## config.mk

```make
export PLATFORM = ihp-sg13g2
export DESIGN_NAME = gpio_input_debouncer
export DESIGN_NICKNAME = d
export VERILOG_FILES = /design/src/rtl/gpio_input_debouncer.sv
export SDC_FILE = /design/constraint.sdc
export NUM_CORES = 1
export LEC_CHECK = 0
export ABC_CLOCK_PERIOD_IN_PS = 4200
export BUFFER_PORTS_ARGS = -buffer_cell sg13g2_buf_2
export CAP_MARGIN = 20
export CORE_UTILIZATION = 55
export DETAILED_ROUTE_END_ITERATION = 10
export HOLD_SLACK_MARGIN = 0.02
export PLACE_DENSITY = 0.82
export SYNTH_ARGS = -nofsm -noshare
export SYNTH_HDL_FRONTEND = slang
export SYNTH_SLANG_ARGS = --single-unit
```

## constraint.sdc

```tcl
create_clock -name clk -period 4.2 [get_ports clk]
set_clock_uncertainty 0.1 [all_clocks]
set_input_delay 0.21 -clock clk [delete_from_list [all_inputs] [get_ports clk]]
set_output_delay 0.21 -clock clk [all_outputs]
set_load 0.005 [all_outputs]
```

## src/rtl/gpio_input_debouncer.sv

```systemverilog
// Pin conditioning ahead of the GPIO input path: two-flop synchronizer, then a per-bit debounce counter
// producing clean levels and one-cycle rise/fall strobes. Define GPIO_DEBOUNCE_IRQ_EN for sticky pending bits and irq.
module gpio_input_debouncer #(
   parameter int WIDTH           = 4,
   parameter int CNT_WIDTH       = 20,
   parameter int DEBOUNCE_CYCLES = 100000
) (
   input  logic             clk,
   input  logic             reset,
   input  logic [WIDTH-1:0] pin_in,
   input  logic [WIDTH-1:0] enable,
   output logic [WIDTH-1:0] clean_out,
   output logic [WIDTH-1:0] rise_pulse,
   output logic [WIDTH-1:0] fall_pulse,
   input  logic [WIDTH-1:0] irq_clr,
   output logic             irq
);

   localparam logic [CNT_WIDTH-1:0] TERM_CNT = CNT_WIDTH'(DEBOUNCE_CYCLES - 1);
   localparam logic [CNT_WIDTH-1:0] CNT_ONE  = CNT_WIDTH'(1);

   logic [WIDTH-1:0]     sync1;
   logic [WIDTH-1:0]     sync2;
   logic [CNT_WIDTH-1:0] cnt [WIDTH];

   // Pure flop-to-flop path so the first stage has a full cycle to resolve metastability.
   always_ff @(posedge clk or posedge reset) begin
      if (reset) begin
         sync1 <= '0;
         sync2 <= '0;
      end else begin
         sync1 <= pin_in;
         sync2 <= sync1;
      end
   end

   always_ff @(posedge clk or posedge reset) begin
      if (reset) begin
         clean_out  <= '0;
         rise_pulse <= '0;
         fall_pulse <= '0;
         for (int i = 0; i < WIDTH; i++) begin
            cnt[i] <= '0;
         end
      end else begin
         rise_pulse <= '0;
         fall_pulse <= '0;
         for (int i = 0; i < WIDTH; i++) begin
            if (!enable[i] || (sync2[i] == clean_out[i])) begin
               cnt[i] <= '0;
            end else if (cnt[i] == TERM_CNT) begin
               // Terminal count: commit the new level and strobe in the same cycle.
               cnt[i]        <= '0;
               clean_out[i]  <= sync2[i];
               rise_pulse[i] <= sync2[i];
               fall_pulse[i] <= ~sync2[i];
            end else begin
               cnt[i] <= cnt[i] + CNT_ONE;
            end
         end
      end
   end

`ifdef GPIO_DEBOUNCE_IRQ_EN
   logic [WIDTH-1:0] pending;

   // A strobe arriving alongside a clear keeps the bit pending.
   always_ff @(posedge clk or posedge reset) begin
      if (reset) begin
         pending <= '0;
         irq     <= 1'b0;
      end else begin
         pending <= (pending & ~irq_clr) | rise_pulse | fall_pulse;
         irq     <= |pending;
      end
   end
`else
   logic unused_irq_clr;
   assign unused_irq_clr = |irq_clr;
   assign irq            = 1'b0;
`endif

endmodule

```

## ihp-sg13g2_excerpts/config.mk

```make
# Some lines of ihp-sg13g2/config.mk
# The design's config.mk overrides what is set with ?=.
export DONT_USE_CELLS += \
sg13g2_lgcp_1 \
sg13g2_sighold \
sg13g2_slgcp_1 \
sg13g2_dfrbp_2
export IO_PLACER_V ?= Metal2
export IO_PLACER_H ?= Metal3
export CORE_MARGIN ?= 17.5
export PLACE_DENSITY ?= 0.65
export MIN_ROUTING_LAYER    ?= Metal2
export MAX_ROUTING_LAYER    ?= Metal5
```

## ihp-sg13g2_excerpts/tech.lef

```lef
# Some lines of ihp-sg13g2/lef/sg13g2_tech.lef
LAYER Metal1
  TYPE ROUTING ;
  DIRECTION HORIZONTAL ;
  PITCH 0.42 ;
  WIDTH 0.16 ;
END Metal1
LAYER Metal2
  TYPE ROUTING ;
  DIRECTION VERTICAL ;
  PITCH 0.48 ;
  WIDTH 0.20 ;
END Metal2
LAYER Metal3
  TYPE ROUTING ;
  DIRECTION HORIZONTAL ;
  PITCH 0.42 ;
  WIDTH 0.20 ;
END Metal3
LAYER Metal4
  TYPE ROUTING ;
  DIRECTION VERTICAL ;
  PITCH 0.48 ;
  WIDTH 0.20 ;
END Metal4
LAYER Metal5
  TYPE ROUTING ;
  DIRECTION HORIZONTAL ;
  PITCH 0.42 ;
  WIDTH 0.20 ;
END Metal5
# Some lines of ihp-sg13g2/lef/sg13g2_stdcell.lef
SITE CoreSite
  CLASS CORE ;
  SIZE 0.48 BY 3.78 ;
END CoreSite
```

## ihp-sg13g2_excerpts/setRC.tcl

```tcl
# Some lines of ihp-sg13g2/setRC.tcl
# Resistance in kohm and capacitance in pF, per um of wire. Final timing uses extracted values instead.
set_layer_rc -layer Metal2 -resistance 2.53519E-03 -capacitance 1.69121E-04
set_layer_rc -layer Metal3 -resistance 1.54329E-03 -capacitance 1.82832E-04
set_layer_rc -layer Metal4 -resistance 6.31424E-04 -capacitance 1.66454E-04
set_layer_rc -layer Metal5 -resistance 6.84051E-04 -capacitance 8.57431E-05
set_wire_rc -signal -resistance 2.07259E-03 -capacitance 1.73072E-04
set_wire_rc -clock -resistance 2.48603E-03 -capacitance 1.44812E-04
```

## ihp-sg13g2_excerpts/cells.lib

```liberty
/* An excerpt, not the whole library; the values are those that the flow read. It holds, for a
   selection of cell families, the type with the most total area after synthesis of the first run.
   It also covers part of the worst setup path after synthesis of the first run. Delay tables are
   given for some arcs of that path, cut to the rows and columns near its slews and loads. The other
   tables are samples, cut to their first index points. Other cells, attributes and tables are
   omitted. */
/* ihp-sg13g2/lib/sg13g2_stdcell_typ_1p20V_25C.lib */
library (sg13g2_stdcell_typ_1p20V_25C) {
  delay_model : table_lookup;
  capacitive_load_unit (1,pf);
  leakage_power_unit : "1pW";
  time_unit : "1ns";
  voltage_unit : "1V";
  nom_temperature : 25;
  nom_voltage : 1.2;
  operating_conditions (sg13g2_stdcell_typ_1p20V_25C) {
    process : 1;
    temperature : 25;
    voltage : 1.2;
  }
  power_lut_template (POWER_7x7ds1) {
    variable_1 : input_transition_time;
    variable_2 : total_output_net_capacitance;
  }
  lu_table_template (TIMING_DELAY_7x7ds1) {
    variable_1 : input_net_transition;
    variable_2 : total_output_net_capacitance;
  }
  power_lut_template (passive_POWER_7x1ds1) {
    variable_1 : input_transition_time;
  }
  cell (sg13g2_buf_2) {
    area : 9.072;
    pin (X) {
      direction : "output";
      function : "A";
      timing () {
        related_pin : "A";
        timing_sense : positive_unate;
        timing_type : combinational;
        cell_fall (TIMING_DELAY_7x7ds1) {
          index_1 ("0.0186, 0.0966, 0.174");
          index_2 ("0.001, 0.0468");
          values ( \
            "0.0610477, 0.122568", \
            "0.0973287, 0.160149", \
            "0.121182, 0.185907" \
          );
        }
      }
    }
    pin (A) {
      direction : "input";
      capacitance : 0.00261926;
    }
  }
  cell (sg13g2_dfrbpq_1) {
    area : 48.9888;
    cell_leakage_power : 510.516;
    pin (Q) {
      direction : "output";
      function : "IQ";
      timing () {
        related_pin : "CLK";
        timing_sense : non_unate;
        timing_type : rising_edge;
        cell_rise (TIMING_DELAY_7x7ds1) {
          index_1 ("0.0186, 0.0966");
          index_2 ("0.001, 0.0234");
          values ( \
            "0.156312, 0.221556", \
            "0.193883, 0.259702" \
          );
        }
      }
    }
    pin (CLK) {
      direction : "input";
      capacitance : 0.00276968;
      internal_power () {
        rise_power (passive_POWER_7x1ds1) {
          index_1 ("0.0186, 0.0966, 0.174");
          values ( \
            "0.0110468, 0.0106605, 0.0106869" \
          );
        }
      }
    }
    pin (D) {
      direction : "input";
      capacitance : 0.00141962;
    }
    pin (RESET_B) {
      direction : "input";
      capacitance : 0.00508666;
    }
    ff (IQ,IQN) {
      clear : "RESET_B'";
      clocked_on : "CLK";
      next_state : "D";
    }
  }
  cell (sg13g2_nand4_1) {
    area : 10.8864;
    pin (Y) {
      direction : "output";
      function : "!(A*B*C*D)";
      timing () {
        related_pin : "B";
        timing_sense : negative_unate;
        timing_type : combinational;
        cell_fall (TIMING_DELAY_7x7ds1) {
          index_1 ("0.0186, 0.0966");
          index_2 ("0.001, 0.0234");
          values ( \
            "0.0712232, 0.249198", \
            "0.0971045, 0.281225" \
          );
        }
      }
    }
    pin (A) {
      direction : "input";
      capacitance : 0.00287103;
    }
    pin (B) {
      direction : "input";
      capacitance : 0.00301034;
    }
    pin (C) {
      direction : "input";
      capacitance : 0.00302907;
    }
    pin (D) {
      direction : "input";
      capacitance : 0.00299934;
    }
  }
  cell (sg13g2_nor2_1) {
    area : 7.2576;
    cell_leakage_power : 82.9235;
    pin (Y) {
      direction : "output";
      function : "!(A+B)";
    }
    pin (A) {
      direction : "input";
      capacitance : 0.00304068;
    }
    pin (B) {
      direction : "input";
      capacitance : 0.00291906;
    }
  }
  cell (sg13g2_nor4_1) {
    area : 10.8864;
    pin (Y) {
      direction : "output";
      function : "!(A+B+C+D)";
      timing () {
        related_pin : "C";
        timing_sense : negative_unate;
        timing_type : combinational;
        cell_rise (TIMING_DELAY_7x7ds1) {
          index_1 ("0.0186, 0.0966");
          index_2 ("0.001, 0.0234");
          values ( \
            "0.0976314, 0.364548", \
            "0.121566, 0.390387" \
          );
        }
      }
    }
    pin (A) {
      direction : "input";
      capacitance : 0.00298675;
    }
    pin (B) {
      direction : "input";
      capacitance : 0.003003;
    }
    pin (C) {
      direction : "input";
      capacitance : 0.00297233;
    }
    pin (D) {
      direction : "input";
      capacitance : 0.00283259;
    }
  }
  cell (sg13g2_xnor2_1) {
    area : 14.5152;
    cell_leakage_power : 194.767;
    pin (Y) {
      direction : "output";
      function : "!(A^B)";
      internal_power () {
        related_pin : "B";
        rise_power (POWER_7x7ds1) {
          index_1 ("0.0186, 0.0966");
          index_2 ("0.001, 0.0234, 0.039");
          values ( \
            "0.00795466, 0.0079216, 0.00774113", \
            "0.00761747, 0.00777512, 0.00773681" \
          );
        }
      }
    }
    pin (A) {
      direction : "input";
      capacitance : 0.00562179;
    }
    pin (B) {
      direction : "input";
      capacitance : 0.00508831;
    }
  }
}
```

* Use of the excerpt's cells after synthesis of the first run
Cells by type:
- dfrbpq_1 | number 100, total area 4898.9 um2
- xnor2_1 | number 34, total area 493.5 um2
- nor2_1 | number 59, total area 428.2 um2
- nand4_1 | number 35, total area 381.0 um2
- nor4_1 | number 24, total area 261.3 um2
- buf_2 | number 13, total area 117.9 um2
- other types (24) | number 232, total area 2415.0 um2
- total | number 497, total area 8995.8 um2

* Slew, load and delay along the worst setup path after synthesis of the first run
Ideal clock, no wire load.
Launch: kind register to register, launch clock arrival 0.0000 ns
Arcs:
- dfrbpq_1 | timing arc CLK->Q, edges rise->rise, input slew 0.0000 ns, fanout 1, load capacitance 0.0087 pF, cell delay 0.1698 ns, output arrival 0.1698 ns
- buf_8 | timing arc A->X, edges rise->rise, input slew 0.0467 ns, fanout 6, load capacitance 0.0200 pF, cell delay 0.0770 ns, output arrival 0.2467 ns
- nand4_1 | timing arc B->Y, edges rise->fall, input slew 0.0248 ns, fanout 1, load capacitance 0.0026 pF, cell delay 0.0858 ns, output arrival 0.3326 ns
- buf_2 | timing arc A->X, edges fall->fall, input slew 0.0756 ns, fanout 9, load capacitance 0.0265 pF, cell delay 0.1223 ns, output arrival 0.4549 ns
- nor4_1 | timing arc B->Y, edges fall->rise, input slew 0.0538 ns, fanout 2, load capacitance 0.0102 pF, cell delay 0.2322 ns, output arrival 0.6870 ns
- mux2_1 | timing arc S->X, edges rise->fall, input slew 0.2334 ns, fanout 1, load capacitance 0.0030 pF, cell delay 0.2107 ns, output arrival 0.8978 ns
- nor4_1 | timing arc C->Y, edges fall->rise, input slew 0.0353 ns, fanout 1, load capacitance 0.0014 pF, cell delay 0.1076 ns, output arrival 1.0054 ns
End of the path: arrival 1.0054 ns, required time 3.9608 ns, path slack 2.9554 ns

==> flow_metrics.py, run 1 <==
metrics = {
    "status": {
        "status": "complete, but fails checks",
        "violations": "fanout limit",
    },
    "synthesis": {
        "seq_area_frac_synth": 0.545,
        "syn_avg_cell_area_um2": 18.1,
        "syn_inst": 497,
        "synthTopCellsByArea": "dfrbpq_1 (54%), xnor2_1 (5.5%), nor2_1 (4.8%)",
        "synth_area_um2": 9000,
        "yosysTopAreaCell": "dfrbpq_1",
        "ys_types": 30,
        "synth_common_cells": "dfrbpq_1 (100), nor2_1 (59), nand4_1 (35)",
        "synth_most_common_cell": "dfrbpq_1",
        "synth_top_area_frac": 0.545,
        "ys_warn_count": 1,
        "ys_ff_latch": 100,
        "synth_flop_cell": "dfrbpq_1",
        "syn_nets": 511,
    },
    "sta": {
        "fin_crit_sh": 0.433,
        "drv_fanout": 1,
        "setup-violations-final": 0,
        "whs_ns": 0.0322,
        "slew_headroom": 0.842,
        "setup_tns_ns": 0,
        "fmax_mhz": 549,
        "drv_slew": 0,
        "tightest_slew_ns": 0.397,
        "rsz0062_at_grt": "false",
        "worst_slack_ns": 2.38,
        "hold_viol": 0,
        "min_period_ns": 1.82,
    },
    "worst_setup_path": {
        "rr_startpoint": "cnt[5]",
        "crit_end": "cnt[72]",
        "cp_cell_sequence": "dlygate4sd3_1 > buf_2 > inv_1 > buf_1 > buf_1 > buf_1 > buf_1 > buf_1",
        "critical_path.top_delay_family": "buffers and inverters",
        "critPathBufInv": 8,
        "cp-end-kind": "async pin",
        "critPathMostFrequentCell": "buf_1",
        "reg2reg_to": "cnt[19]",
        "path_max_fanout": 8,
        "reg2reg_depth": 4,
        "start_kind": "primary input",
        "crit_type": "in -> async",
        "slowest_stage": "dlygate4sd3_1",
        "regToRegSetupSlack_ns": 2.73,
        "cp.arrival_ns": 1.88,
        "startpoint": "reset",
        "worstPathRequired_ns": 4.26,
        "critPathMaxStageDelay_ns": 0.36,
        "path_depth": 8,
    },
    "drt": {
        "ant_nets": 0,
        "drtIter0Drc": 314,
        "avgViaCountPerCell": 6.61,
        "num_vias": 3585,
        "routedWlPerCell_um": 23.1,
        "route.detailed.drc": 0,
        "wirelength_um": 12500,
        "dr.pass1.iters": 4,
    },
    "global_routing": {
        "busiest_layer": "Metal2",
        "grt_pass1_vias": 3583,
        "grt_util_all_layers": 0.0689,
        "metal4_usage": 0,
        "grt_pass1_wl_um": 21400,
        "grt_max_degree": 17,
        "use_metal3": 0.0979,
        "grt-ovfl-total": 0,
        "grt_use_metal2": 0.188,
        "antenna_found_initial": 0,
    },
    "die": {
        "num_io_pins": 27,
        "dieArea_um2": 26500,
        "die_h_um": 163,
        "rows": 33,
        "nWellTaps": 0,
        "die_width_um": 163,
        "core-area_um2": 15900,
        "start_util": 0.567,
    },
    "clock_tree": {
        "clockBufferDepth": 2,
        "cts_tree": "built",
        "clk_pin_slew_worst_paths_ns": 0.04,
        "numClockSinks": 100,
        "cts_setup_buffers": 0,
        "cts_root_buf": "buf_4",
        "clk_latency_ns": 0.34,
        "htreeDepth": 4,
        "numCtsBuffers": 17,
    },
    "power": {
        "power_frac_comb": 0.018,
        "power_leakage_uw": 0.441,
        "p_clk_frac": 0.286,
        "power_density_nw_per_um2": 195,
        "p_int_uw": 1600,
        "swShare": 0.141,
        "p_sw_uw": 263,
        "p_seq_frac": 0.696,
        "irDropWorstVdd_uv": 1080,
    },
    "place": {
        "pre_cts_ws_ns": 2.40,
        "io_buffers": 21,
        "gp_congestion": 0.457,
        "hpwl_um": 9080,
        "dp_cells": 508,
    },
    "job": {
        "drv_cap": 0,
    },
    "final_layout": {
        "finalNonFillerCells": 542,
        "nets": 546,
        "drive_gt1_frac": 0.0812,
        "antennaDiodeCount": 0,
        "nFillCells": 784,
        "area_growth_pct": 6.23,
        "fin_util": 0.602,
    },
    "worst_hold_path": {
        "holdCritPathClass": "in -> reg",
    },
}
[per-stage QoR]
step,total power (uW),cell area [um^2]
3_5_place_dp,1340,9020
4_1_cts,1870,9540
2_1_floorplan,1340,9000
5_1_grt,1910,9560
6_report,1860,9560
3_3_place_gp,1340,9020
[metal layers]
layer	wire, um	share of wire
Metal5	0	0
Metal4	230	0.018
Metal3	5230	0.42
Metal2	7050	0.56
[registers in the layout, indices dropped and copies added (netlist names)]
register,count
cnt,80
rise_pulse,4
fall_pulse,4
clean_out,4
sync2,4
sync1,4
[worst min path at each step]
stage,depth (start not counted),to,startpoint
after floorplan,0,sync2[0],sync1[0]
after global placement,0,sync2[0],sync1[0]
after detailed placement,0,sync2[0],sync1[0]
after CTS,2,fall_pulse[1],reset
after global routing,4,fall_pulse[1],enable[1]
final,4,fall_pulse[1],enable[1]
[final cells by class]
type                       instances  area, um^2  share of cell area
timing repair buffer              53         468              0.0490
tie                                1        7.26            0.000759
clock inverter                    12        65.3             0.00684
inverter                          13        70.8             0.00740
clock buffer                      17         392              0.0410
multi-input combinational        346        3650               0.382
sequential                       100        4900               0.513
[worst register-to-register path, stage delays in order (launching register included)]
cell and delay, ns:
dfrbpq_1 0.25, nand4_1 0.38, or4_1 0.37, or3_1 0.18
a21oi_1 0.07
[kinds of logic (layout without fill, tap and decap cells)]
kind of cell,count (synthesis),after routing,synth area share
AO/OA/AOI/OAI,36,36,0.0371
XOR/XNOR,61,61,0.0984
multiplexers,6,6,0.0121
other,1,1,0.000807
AND/OR/NAND/NOR,243,243,0.259
flip-flops,100,100,0.545
buffers and inverters,50,95,0.0484
[power groups by stage]
| stage | combinational (uW) | clock, uW | sequential, uW |
|---|---|---|---|
| final | 33.5 | 532 | 1300 |
| after global routing | 37.8 | 580 | 1290 |
| after CTS | 33.5 | 543 | 1300 |
| after detailed placement | 31.1 | 0 | 1310 |
| after global placement | 29.9 | 0 | 1310 |
| after floorplan | 23.8 | 0 | 1310 |
[placed cells by master, fill, tap and decap left out, types with 3 or more instances in the layout]
master and instances:
and2_1 14, buf_1 27, or2_1 3, buf_8 16, nand2_1 26, o21ai_1 17
and4_1 9, nor2b_1 4, mux2_1 6, inv_1 25, nand4_1 35, nor3_1 21
dfrbpq_1 100, nor3_2 4, xnor2_1 34, dlygate4sd3_1 5, nor4_1 24, buf_2 21
nand3_1 24, a21oi_1 17, or3_1 11, nor2_1 59, xor2_1 27
[repair_timing]
action / CTS / global route
endpoints found under the hold margin: 4 / 3
gates resized for setup: 0 / 0
hold buffers: 4 / 1
Note: power is estimated with default switching activity, not from simulation.
==> inputs of run 2 (changes only) <==
--- a/config.mk
+++ b/config.mk
@@ -5,13 +5,13 @@
 export SDC_FILE = /design/constraint.sdc
 export NUM_CORES = 1
 export LEC_CHECK = 0
-export ABC_CLOCK_PERIOD_IN_PS = 4200
+export ABC_CLOCK_PERIOD_IN_PS = 1650
 export BUFFER_PORTS_ARGS = -buffer_cell sg13g2_buf_2
 export CAP_MARGIN = 20
-export CORE_UTILIZATION = 55
+export CORE_UTILIZATION = 54
 export DETAILED_ROUTE_END_ITERATION = 10
 export HOLD_SLACK_MARGIN = 0.02
-export PLACE_DENSITY = 0.82
+export PLACE_DENSITY = 0.83
 export SYNTH_ARGS = -nofsm -noshare
 export SYNTH_HDL_FRONTEND = slang
 export SYNTH_SLANG_ARGS = --single-unit
==> constraint.sdc (replaced) <==
create_clock -name clk -period 1.65 [get_ports clk]
set_clock_uncertainty 0.1 [all_clocks]
set_input_delay 0.0825 -clock clk [delete_from_list [all_inputs] [get_ports clk]]
set_output_delay 0.0825 -clock clk [all_outputs]
set_load 0.005 [all_outputs]
==> flow_metrics.py, run 2 (synthesized netlist as in run 1, its figures left out) <==
metrics = {
    "status": {
        "status": "complete, but fails checks",
        "violations": "fanout limit",
    },
    "drt": {
        "drt-metal2-wl_um": 7320,
        "wirelength_um": 12900,
        "ant_nets": 0,
        "metal3WireLength_um": 5320,
        "routedWlPerCell_um": 23.2,
        "dr.pass1.iters": 4,
        "avgViaCountPerCell": 6.60,
        "drtIter0Drc": 244,
        "metal4RoutedLength_um": 258,
        "route.detailed.drc": 0,
        "num_vias": 3663,
    },
    "die": {
        "die_h_um": 164,
        "start_util": 0.561,
        "num_io_pins": 27,
        "core-area_um2": 16000,
        "nWellTaps": 0,
        "rows": 33,
        "die_width_um": 164,
        "dieArea_um2": 26900,
    },
    "final_layout": {
        "nFillCells": 814,
        "largest_reg_flops": 80,
        "fin_util": 0.604,
        "multi_input_area_um2": 3650,
        "seq_area_um2": 4900,
        "final_common_cell": "dfrbpq_1",
        "regMostFlops": "cnt",
        "antennaDiodeCount": 0,
        "drive_gt1_frac": 0.0811,
        "layout_common_cells": "dfrbpq_1 (100), nor2_1 (59), buf_1 (36)",
        "nets": 559,
        "area_growth_pct": 7.70,
    },
    "sta": {
        "slew_headroom": 0.870,
        "fmax_mhz": 711,
        "hold_viol": 0,
        "min_period_ns": 1.41,
        "setup_tns_ns": 0,
        "rsz0062_at_grt": "false",
        "drv_fanout": 1,
        "fin_crit_sh": 0.853,
        "setup-violations-final": 0,
        "drv_slew": 0,
        "whs_ns": 0.0947,
        "tightest_slew_ns": 0.327,
    },
    "power": {
        "power_leakage_uw": 0.441,
        "power_density_nw_per_um2": 489,
        "irDropWorstVdd_uv": 6150,
        "power.total_uw": 4740,
    },
    "worst_setup_path": {
        "regToRegSetupSlack_ns": 0.24,
        "start_kind": "flip-flop",
        "slowest_stage": "nand3_1",
        "critPathMaxStageDelay_ns": 0.29,
        "reg2reg_to": "cnt[74]",
        "rr_startpoint": "cnt[60]",
        "cp-end-kind": "flip-flop",
        "crit_type": "reg -> reg",
        "reg2reg_depth": 5,
        "path_max_fanout": 8,
        "worstPathRequired_ns": 1.76,
        "cp_cell_sequence": "and4_1 > nand3_1 > buf_1 > or3_1 > a21oi_1",
        "cp.arrival_ns": 1.52,
    },
    "clock_tree": {
        "clk_latency_ns": 0.34,
        "numClockSinks": 100,
        "cts_tree": "built",
        "cts_resized": 0,
        "htreeDepth": 4,
        "cts_root_buf": "buf_4",
        "clk_pin_slew_worst_paths_ns": 0.04,
        "clockBufferDepth": 2,
        "numCtsBuffers": 17,
    },
    "worst_hold_path": {
        "hp-start": "sync1[1]",
        "holdCritPathClass": "reg -> reg",
        "whs_endpoint": "sync2[1]",
        "hold_path_depth": 0,
    },
    "place": {
        "io_buffers": 21,
        "hpwl_um": 9490,
        "gp_congestion": 0.467,
    },
    "global_routing": {
        "grt_pass1_vias": 3694,
        "grt-ovfl-total": 0,
        "antenna_found_initial": 0,
        "grt_max_degree": 17,
        "grt_pass1_wl_um": 21900,
        "grt_util_all_layers": 0.0691,
    },
    "job": {
        "drv_cap": 0,
    },
}
[run 2: changes by cell type in the layout (fill, tap and decap cells not counted)]
cell,previous run,this run
buf_1,27,36
dlygate4sd3_1,5,9
inv_1,25,24
inv_2,0,1
[run 2: worst max-delay path, delay by kind of cell (launching register included)]
kind / cells / cell delay, ns
compound gates: 1 / 0.07
buf+inv: 1 / 0.17
flops: 1 / 0.23
simple gates: 3 / 0.72
[run 2: worst max path at each step]
| stage | start | slack [ns] | to | cells after the start |
|---|---|---|---|---|
| after floorplan | reset | 0.39 | clean_out[0] | 1 |
| after global placement | cnt[60] | 0.29 | cnt[74] | 5 |
| after detailed placement | cnt[60] | 0.26 | cnt[74] | 5 |
| after CTS | cnt[60] | 0.25 | cnt[74] | 5 |
| after global routing | cnt[60] | 0.11 | cnt[74] | 5 |
| final | cnt[60] | 0.24 | cnt[74] | 5 |
[run 2: final cells by class]
class	instances	area share
sequential	100	0.506
clock inverter	12	0.00674
clock buffer	17	0.0404
tie	1	0.000749
timing repair buffer	66	0.0618
inverter	13	0.00749
multi-input combinational	346	0.377
[run 2: power breakdown]
group | internal (uW) | switching (uW)
clock network | 754 | 596
registers | 3290 | 11.8
logic | 34.8 | 59.0
[run 2: layer usage]
metal / up-vias / GRT usage / part of all wire
Metal1: 1914 / - / -
Metal2: 1678 / 0.186 / 0.57
Metal3: 71 / 0.0986 / 0.41
Metal4: 0 / 0.00119 / 0.020
Metal5: - / 0 / 0
[run 2: repair_timing]
item,in CTS,in global routing
hold buffers,9,0
setup buffers,0,0
hold endpoints to repair,47,0
[run 2: metrics by stage]
| step | std cells | setup slack (ns) | area [um^2] |
|---|---|---|---|
| after global placement | 517 | 0.288 | 9080 |
| after floorplan | 497 | 0.385 | 9000 |
| after CTS | 555 | 0.254 | 9690 |
| after global routing | 555 | 0.107 | 9690 |
| after detailed placement | 517 | 0.262 | 9080 |
| final | 555 | 0.243 | 9690 |
==> inputs of run 3 (changes only) <==
--- a/config.mk
+++ b/config.mk
@@ -11,7 +11,7 @@
 export CORE_UTILIZATION = 54
 export DETAILED_ROUTE_END_ITERATION = 10
 export HOLD_SLACK_MARGIN = 0.02
-export PLACE_DENSITY = 0.83
+export PLACE_DENSITY_LB_ADDON = 0.2
 export SYNTH_ARGS = -nofsm -noshare
 export SYNTH_HDL_FRONTEND = slang
 export SYNTH_SLANG_ARGS = --single-unit
==> flow_metrics.py, run 3 (synthesized netlist as in run 1, its figures left out) <==
metrics = {
    "power": {
        "power_frac_comb": 0.020,
        "swShare": 0.138,
        "irDropWorstVdd_uv": 5890,
        "p_sw_uw": 654,
        "p_seq_frac": 0.698,
        "p_int_uw": 4070,
        "power_leakage_uw": 0.446,
        "power_density_nw_per_um2": 488,
        "p_clk_frac": 0.283,
    },
    "sta": {
        "fmax_mhz": 719,
        "tightest_slew_ns": 0.332,
        "min_period_ns": 1.39,
        "drv_fanout": 1,
        "hold_viol": 0,
        "rsz0062_at_grt": "false",
        "drv_slew": 0,
        "setup-violations-final": 0,
        "fin_crit_sh": 0.843,
        "slew_headroom": 0.868,
        "setup_tns_ns": 0,
    },
    "clock_tree": {
        "cts_tree": "built",
        "clk_pin_slew_worst_paths_ns": 0.04,
        "numCtsBuffers": 17,
        "clk_latency_ns": 0.34,
        "cts_root_buf": "buf_4",
        "clockBufferDepth": 2,
        "cts_resized": 0,
        "htreeDepth": 4,
        "numClockSinks": 100,
    },
    "final_layout": {
        "antennaDiodeCount": 0,
        "drive_gt1_frac": 0.0830,
        "final_area_um2": 9680,
        "area_growth_pct": 7.60,
        "regMostFlops": "cnt",
        "nets": 558,
        "final_common_cell": "dfrbpq_1",
        "layout_common_cells": "dfrbpq_1 (100), nor2_1 (59), nand4_1 (35), buf_1 (35), xnor2_1 (34)",
        "largest_reg_flops": 80,
    },
    "place": {
        "hpwl_um": 9400,
        "io_buffers": 21,
        "gp_congestion": 0.465,
        "post_dp_cell_area_um2": 9090,
    },
    "global_routing": {
        "grt_pass1_vias": 3698,
        "antenna_found_initial": 0,
        "grt_max_degree": 17,
        "grt-ovfl-total": 0,
        "grt_pass1_wl_um": 21700,
        "grt_util_all_layers": 0.0684,
    },
    "die": {
        "die_h_um": 164,
        "die_width_um": 164,
        "core-area_um2": 16000,
        "num_io_pins": 27,
        "rows": 33,
        "dieArea_um2": 26900,
        "start_util": 0.561,
        "nWellTaps": 0,
    },
    "worst_hold_path": {
        "holdCritPathClass": "in -> async",
    },
    "worst_setup_path": {
        "cp.arrival_ns": 1.50,
        "slowest_stage": "and4_1",
        "start_kind": "flip-flop",
        "path_max_fanout": 8,
        "critical_path.top_delay_family": "simple AND/OR/NAND/NOR gates",
        "critPathBufInv": 1,
        "critPathMaxStageDelay_ns": 0.29,
        "crit_type": "reg -> reg",
        "cp-end-kind": "flip-flop",
        "cp_cell_sequence": "and4_1 > nand3_1 > buf_1 > or3_1 > a21oi_1",
        "worstPathRequired_ns": 1.76,
    },
    "drt": {
        "routedWlPerCell_um": 23.0,
        "ant_nets": 0,
        "wirelength_um": 12700,
        "num_vias": 3627,
        "route.detailed.drc": 0,
        "dr.pass1.iters": 4,
        "drtIter0Drc": 266,
        "avgViaCountPerCell": 6.55,
    },
    "status": {
        "status": "complete, but fails checks",
        "violations": "fanout limit",
    },
    "job": {
        "drv_cap": 0,
    },
}
[run 3: power groups by stage]
stage                     clock network (uW)  logic, uW  registers (uW)
after global placement                     0       81.2            3330
after CTS                               1370       95.6            3300
final                                   1340       93.6            3300
after global routing                    1460        105            3300
after detailed placement                   0       83.3            3330
after floorplan                            0       60.6            3330
[run 3: layout make-up]
class | instances | area (um^2)
fill | 808 | 6370
sequential | 100 | 4900
multi-input combinational | 346 | 3650
timing repair buffer | 65 | 590
clock buffer | 17 | 392
inverter | 13 | 72.6
clock inverter | 12 | 65.3
tie | 1 | 7.26
[run 3: timing repair]
action	CTS	global route
setup buffers	0	0
hold buffers	8	0
endpoints found under the hold margin	31	0
[run 3: worst min-delay path: cells and delay by family]
| kind | cells | cell delay [ns] |
|---|---|---|
| buffers and inverters | 3 | 0.28 |
[run 3: stage by stage]
stage | total power, uW | util | cells | hold slack, ns | setup slack (ns)
6_report | 4730 | 0.603 | 554 | 0.0316 | 0.259
5_1_grt | 4860 | 0.603 | 554 | 0.0346 | 0.122
4_1_cts | 4760 | 0.603 | 554 | 0.0380 | 0.259
3_5_place_dp | 3420 | 0.567 | 517 | 0.0736 | 0.271
3_3_place_gp | 3410 | 0.567 | 517 | 0.0742 | 0.318
2_1_floorplan | 3390 | - | 497 | 0.0147 | 0.385
[run 3: path summary, 6_finish.rpt]
check / startpoint / to / slack, ns / depth (start not counted)
max reg2reg: cnt[60] / cnt[74] / 0.26 / 5
min: reset / cnt[45] / 0.03 / 3
min in group clk: sync1[0] / sync2[0] / 0.09 / 0
max: cnt[60] / cnt[74] / 0.26 / 5
max in group asynchronous: reset / cnt[64] / 1.07 / 4
min reg2reg: sync1[0] / sync2[0] / 0.09 / 0
[run 3: per-layer routing]
| metal | track usage | up-vias | wire (um) |
|---|---|---|---|
| Metal1 | - | 1901 | - |
| Metal2 | 0.181 | 1647 | 6860 |
| Metal3 | 0.101 | 76 | 5450 |
| Metal4 | 0 | 3 | 415 |
| Metal5 | 0 | - | 18 |
